$ cat src/rtl/uart_tx_fifo.sv
// Buffered UART transmitter: valid/ready byte input, FIFO, 8N1 serial line out.
// Define UART_TX_PARITY_EN to insert an even-parity bit (8E1 frames).
module uart_tx_fifo #(
    parameter int CLKS_PER_BIT    = 104,
    parameter int FIFO_ADDR_WIDTH = 4
) (
    input  logic       clk,
    input  logic       rst,
    input  logic [7:0] tx_i,
    input  logic       tx_i_v,
    output logic       tx_i_rdy,
    output logic       tx_o,
    output logic       busy,
    output logic       overflow
);

    localparam int DEPTH  = 1 << FIFO_ADDR_WIDTH;
    localparam int BAUD_W = $clog2(CLKS_PER_BIT);
    localparam logic [BAUD_W-1:0]        BAUD_LAST = BAUD_W'(CLKS_PER_BIT - 1);
    localparam logic [FIFO_ADDR_WIDTH:0] FULL_CNT  = (FIFO_ADDR_WIDTH + 1)'(DEPTH);

`ifdef UART_TX_PARITY_EN
    typedef enum logic [2:0] {IDLE, START, DATA, PARITY, STOP} state_t;
`else
    typedef enum logic [2:0] {IDLE, START, DATA, STOP} state_t;
`endif

    logic [7:0]                 mem [DEPTH];
    logic [FIFO_ADDR_WIDTH-1:0] wr_ptr, rd_ptr;
    logic [FIFO_ADDR_WIDTH:0]   count;
    logic                       push, pop, fifo_empty;

    state_t            state_q, state_d;
    logic [BAUD_W-1:0] baud_q, baud_d;
    logic [2:0]        bit_q, bit_d;
    logic [7:0]        shift_q, shift_d;
    logic              baud_done, tx_d;
`ifdef UART_TX_PARITY_EN
    logic              par_q;
`endif

    // Readiness depends only on occupancy, so a write while full is dropped
    // even when the FSM pops on that same edge.
    assign tx_i_rdy   = (count != FULL_CNT);
    assign fifo_empty = (count == '0);
    assign push       = tx_i_v & tx_i_rdy;
    assign busy       = (state_q != IDLE) | ~fifo_empty;
    assign baud_done  = (baud_q == BAUD_LAST);

    always_ff @(posedge clk) begin
        if (push)
            mem[wr_ptr] <= tx_i;
    end

    always_ff @(posedge clk or posedge rst) begin
        if (rst) begin
            wr_ptr   <= '0;
            rd_ptr   <= '0;
            count    <= '0;
            overflow <= 1'b0;
        end else begin
            if (push)
                wr_ptr <= wr_ptr + 1'b1;
            if (pop)
                rd_ptr <= rd_ptr + 1'b1;
            case ({push, pop})
                2'b10:   count <= count + 1'b1;
                2'b01:   count <= count - 1'b1;
                default: count <= count;
            endcase
            if (tx_i_v & ~tx_i_rdy)
                overflow <= 1'b1;
        end
    end

    always_comb begin
        state_d = state_q;
        baud_d  = baud_q + 1'b1;
        bit_d   = bit_q;
        shift_d = shift_q;
        pop     = 1'b0;
        case (state_q)
            IDLE: begin
                baud_d = '0;
                if (!fifo_empty) begin
                    pop     = 1'b1;
                    shift_d = mem[rd_ptr];
                    state_d = START;
                end
            end
            START: begin
                if (baud_done) begin
                    baud_d  = '0;
                    bit_d   = '0;
                    state_d = DATA;
                end
            end
            DATA: begin
                if (baud_done) begin
                    baud_d = '0;
                    if (bit_q == 3'd7) begin
`ifdef UART_TX_PARITY_EN
                        state_d = PARITY;
`else
                        state_d = STOP;
`endif
                    end else begin
                        bit_d   = bit_q + 3'd1;
                        shift_d = shift_q >> 1;
                    end
                end
            end
`ifdef UART_TX_PARITY_EN
            PARITY: begin
                if (baud_done) begin
                    baud_d  = '0;
                    state_d = STOP;
                end
            end
`endif
            STOP: begin
                if (baud_done) begin
                    baud_d = '0;
                    // Chain straight into the next frame with no idle gap.
                    if (!fifo_empty) begin
                        pop     = 1'b1;
                        shift_d = mem[rd_ptr];
                        state_d = START;
                    end else begin
                        state_d = IDLE;
                    end
                end
            end
            default: begin
                baud_d  = '0;
                state_d = IDLE;
            end
        endcase

        // Line level is registered from the next state so it changes with the state.
        case (state_d)
            START:   tx_d = 1'b0;
            DATA:    tx_d = shift_d[0];
`ifdef UART_TX_PARITY_EN
            PARITY:  tx_d = par_q;
`endif
            default: tx_d = 1'b1;
        endcase
    end

    always_ff @(posedge clk or posedge rst) begin
        if (rst) begin
            state_q <= IDLE;
            baud_q  <= '0;
            bit_q   <= '0;
            tx_o    <= 1'b1;
        end else begin
            state_q <= state_d;
            baud_q  <= baud_d;
            bit_q   <= bit_d;
            tx_o    <= tx_d;
        end
    end

    always_ff @(posedge clk) begin
        shift_q <= shift_d;
`ifdef UART_TX_PARITY_EN
        if (pop)
            par_q <= ^shift_d;
`endif
    end

endmodule

$ cat config.mk
export PLATFORM = ihp-sg13g2
export DESIGN_NAME = uart_tx_fifo
export DESIGN_NICKNAME = d
export VERILOG_FILES = /design/src/rtl/uart_tx_fifo.sv
export SDC_FILE = /design/constraint.sdc
export NUM_CORES = 1
export LEC_CHECK = 0
export BUFFER_PORTS_ARGS = -buffer_cell sg13g2_buf_1
export CAP_MARGIN = 25
export CELL_PAD_IN_SITES_DETAIL_PLACEMENT = 1
export CELL_PAD_IN_SITES_GLOBAL_PLACEMENT = 1
export CORE_MARGIN = 22
export CORE_UTILIZATION = 40
export DETAILED_ROUTE_END_ITERATION = 10
export GPL_ROUTABILITY_DRIVEN = 0
export PLACE_DENSITY_LB_ADDON = 0.15
export SLEW_MARGIN = 20
export SYNTH_ARGS = -nofsm -noshare
export SYNTH_HDL_FRONTEND = slang
export SYNTH_SLANG_ARGS = --single-unit
$ cat constraint.sdc
create_clock -name clk -period 1.2 [get_ports clk]
set_input_delay 0.24 -clock clk [delete_from_list [all_inputs] [get_ports clk]]
set_output_delay 0.24 -clock clk [all_outputs]
set_load 0.05 [all_outputs]
==> impl_metrics.py <==
metrics = {
    "final_layout": {
        "layout_commonest_cell": "dfrbpq_1",
        "layout.nets": 918,
        "design_area_um2": 18300,
        "fillers": 2196,
        "fin_util": 0.507,
        "drive_gt1_frac": 0.169,
        "most-common-layout-cells": "dfrbpq_1, tiehi, mux2_1, buf_1, buf_8",
        "area_growth_pct": 24.8,
        "diodes": 0,
    },
    "power_and_ir_drop": {
        "vdd_drop_max_uv": 22100,
        "power_density_nw_per_um2": 1220,
        "p_leak_uw": 1.18,
    },
    "drt": {
        "drt-initial-drc-count": 203,
        "vias": 5511,
        "ant_nets": 0,
        "totalWireLength_um": 28900,
        "avgRoutedWirePerCell_um": 31.8,
        "drc": 0,
        "avgViaCountPerCell": 6.07,
        "firstDrtPassIters": 5,
    },
    "sta": {
        "rsz0062_at_grt": "yes",
        "setup_viol": 146,
        "relSlewSlack": 0.870,
        "period_share": 1.14,
        "layout_min_cycle_time_ps": 1370,
        "finClkSkew_ps": 6.33,
        "setup_ws_ps": -171,
        "drv_slew": 0,
        "hold_ws_ps": 101,
        "hold_viol_final": 0,
        "max_freq_mhz": 730,
        "worst_pin_slew_ps": 327,
        "fin_tns_setup_ps": -9790,
        "drv_fanout": 1,
    },
    "cts": {
        "htreeDepth": 5,
        "cts_root_buf": "buf_8",
        "path_clk_slew_ps": 30,
        "clockBufferDepth": 3,
        "clk_latency_ps": 370,
        "cts_tree": "done",
        "clock-sinks": 163,
        "postCtsHoldBufs": 0,
        "numCtsBuffers": 49,
    },
    "logic_synthesis": {
        "muxShareOfSynthArea": 0.244,
        "yosysWarnings": 1,
        "ys_ff_latch": 163,
        "netlist.area_leader.share": 0.544,
        "synth_seq_area_share": 0.544,
        "ys_types": 38,
        "syn-cell-area_um2": 14700,
        "synth_area_leaders": "dfrbpq_1, mux2_1, mux4_1",
        "synth_compound_area_frac": 0.0424,
        "synth_flop_cell": "dfrbpq_1",
        "synth_comb_area_leader": "multiplexers",
        "syn-instance-count": 640,
        "synth_xor_xnor_area_share": 0.0158,
        "synth_area_leader_cell": "dfrbpq_1",
        "synthSimpleGateAreaFrac": 0.0923,
        "avgSynthCellArea_um2": 22.9,
    },
    "floorplan": {
        "core-area_um2": 36100,
        "io_pins": 15,
        "num_tap_cells": 0,
        "die-area_um2": 55500,
        "die-width_um": 235,
        "start_util": 0.406,
        "die_h_um": 235,
        "rows": 50,
    },
    "grt": {
        "grtUsageTotal": 0.0709,
        "grt_pass1_vias": 6046,
        "grt_remaining_overflow": 0,
        "grt_max_degree": 17,
        "antenna_found_initial": 0,
        "grt_pass1_wl_um": 44200,
    },
    "status": {
        "violations": "max-fanout violations, negative setup slack",
        "status": "finished with violations",
    },
    "min_path": {
        "hp-class": "input pin to flip-flop",
    },
    "placed_design": {
        "dp_hpwl_um": 20800,
        "numPortBuffers": 14,
        "placed_cell_area_um2": 16300,
    },
    "setup_path": {
        "critPathCaptureType": "primary output",
        "critPathLaunchType": "flip-flop",
        "critPathRequiredTime_ps": 960,
        "critical_path_arrival_ps": 1130,
        "criticalPathCategory": "flip-flop to primary output",
        "path_max_fanout": 2,
    },
    "run": {
        "drv_cap": 0,
    },
}
[metrics by stage]
step / instances / total power (µW) / worst slack [ps]
global route: 908 / 23300 / -246
global placement: 829 / 16100 / -124
floorplan: 775 / 15000 / -76.7
detailed placement: 829 / 16300 / -171
finish: 908 / 22300 / -171
CTS: 894 / 22300 / -180
[path summary, 6_finish.rpt]
kind	from	to	slack [ps]	cells after the start
setup reg to reg	count[1]$_DFFE_PP0P_	count[1]$_DFFE_PP0P_	-130	9
setup / recovery	count[1]$_DFFE_PP0P_	tx_i_rdy	-170	5
min in group asynchronous	rst	count[1]$_DFFE_PP0P_	230	2
max in group asynchronous	rst	bit_q[0]$_DFFE_PP0P_	670	3
hold / removal	tx_i[5]	mem[0][5]$_DFFE_PP_	100	2
hold reg to reg	overflow$_DFFE_PP0P_	overflow$_DFFE_PP0P_	280	2
[per-layer routing]
layer / vias up / GRT usage / wire, µm
Metal1: 2830 / - / -
Metal2: 2609 / 0.184 / 16200
Metal3: 72 / 0.108 / 12300
Metal4: 0 / 0 / 393
Metal5: - / 0 / 0
[flip-flops by register name, indices dropped and copies added (netlist names)]
signal	flops
bit_q	3
count	5
wr_ptr	4
shift_q	8
state_q	2
tx_o	1
baud_q	7
overflow	1
mem	128
rd_ptr	4
[cell usage after synthesis, types with 2 or more instances]
cell      count
a22oi_1      10
mux4_1       28
and4_1        3
or2_1         2
o21ai_1      29
a21oi_1      18
nand2b_1     18
nand4_1       6
nor4_1        5
mux2_1      130
or3_1         2
nor3_2        2
mux2_2        8
buf_2        16
nor2b_1       8
a221oi_1      5
xnor2_1      13
buf_1        24
nand2_1      36
xor2_1        3
nand3_1      15
buf_8        11
nor3_1        9
nor2_1       26
dfrbpq_1    163
inv_1        18
and2_1        4
buf_4        14
and4_2        2
and3_1        4
[report_power, final]
group	switching (µW)	internal (µW)
clock	1810	3960
combinational	2030	3060
sequential	883	10600
[repair_timing]
item / 4_1_cts / 5_1_grt
setup buffers: 13 / 17
setup endpoints to repair: 109 / 152
resized for setup: 33 / 21
pin swaps: 9 / 10
[worst max-delay path, stage by stage (launching register included)]
cell and delay [ps]:
dfrbpq_2 190, buf_8 80, nor4_2 180, buf_2 130
nand2_2 70, buf_8 100
[kinds of logic after synthesis]
family / after synthesis
buffers and inverters: 83
multiplexers: 166
other: 1
AO/OA/AOI/OAI: 63
flip-flops: 163
AND/OR/NAND/NOR: 148
XOR/XNOR: 16
[area by class of cell]
cell class | count | area [µm²] | area share
sequential | 163 | 8000 | 0.437
multi-input combinational | 393 | 5880 | 0.321
timing repair buffer | 146 | 1820 | 0.0995
clock buffer | 49 | 1500 | 0.0822
tie | 136 | 987 | 0.0539
inverter | 18 | 98.0 | 0.00535
clock inverter | 3 | 16.3 | 0.000892
No activity file was read; power rests on OpenSTA's default activity.
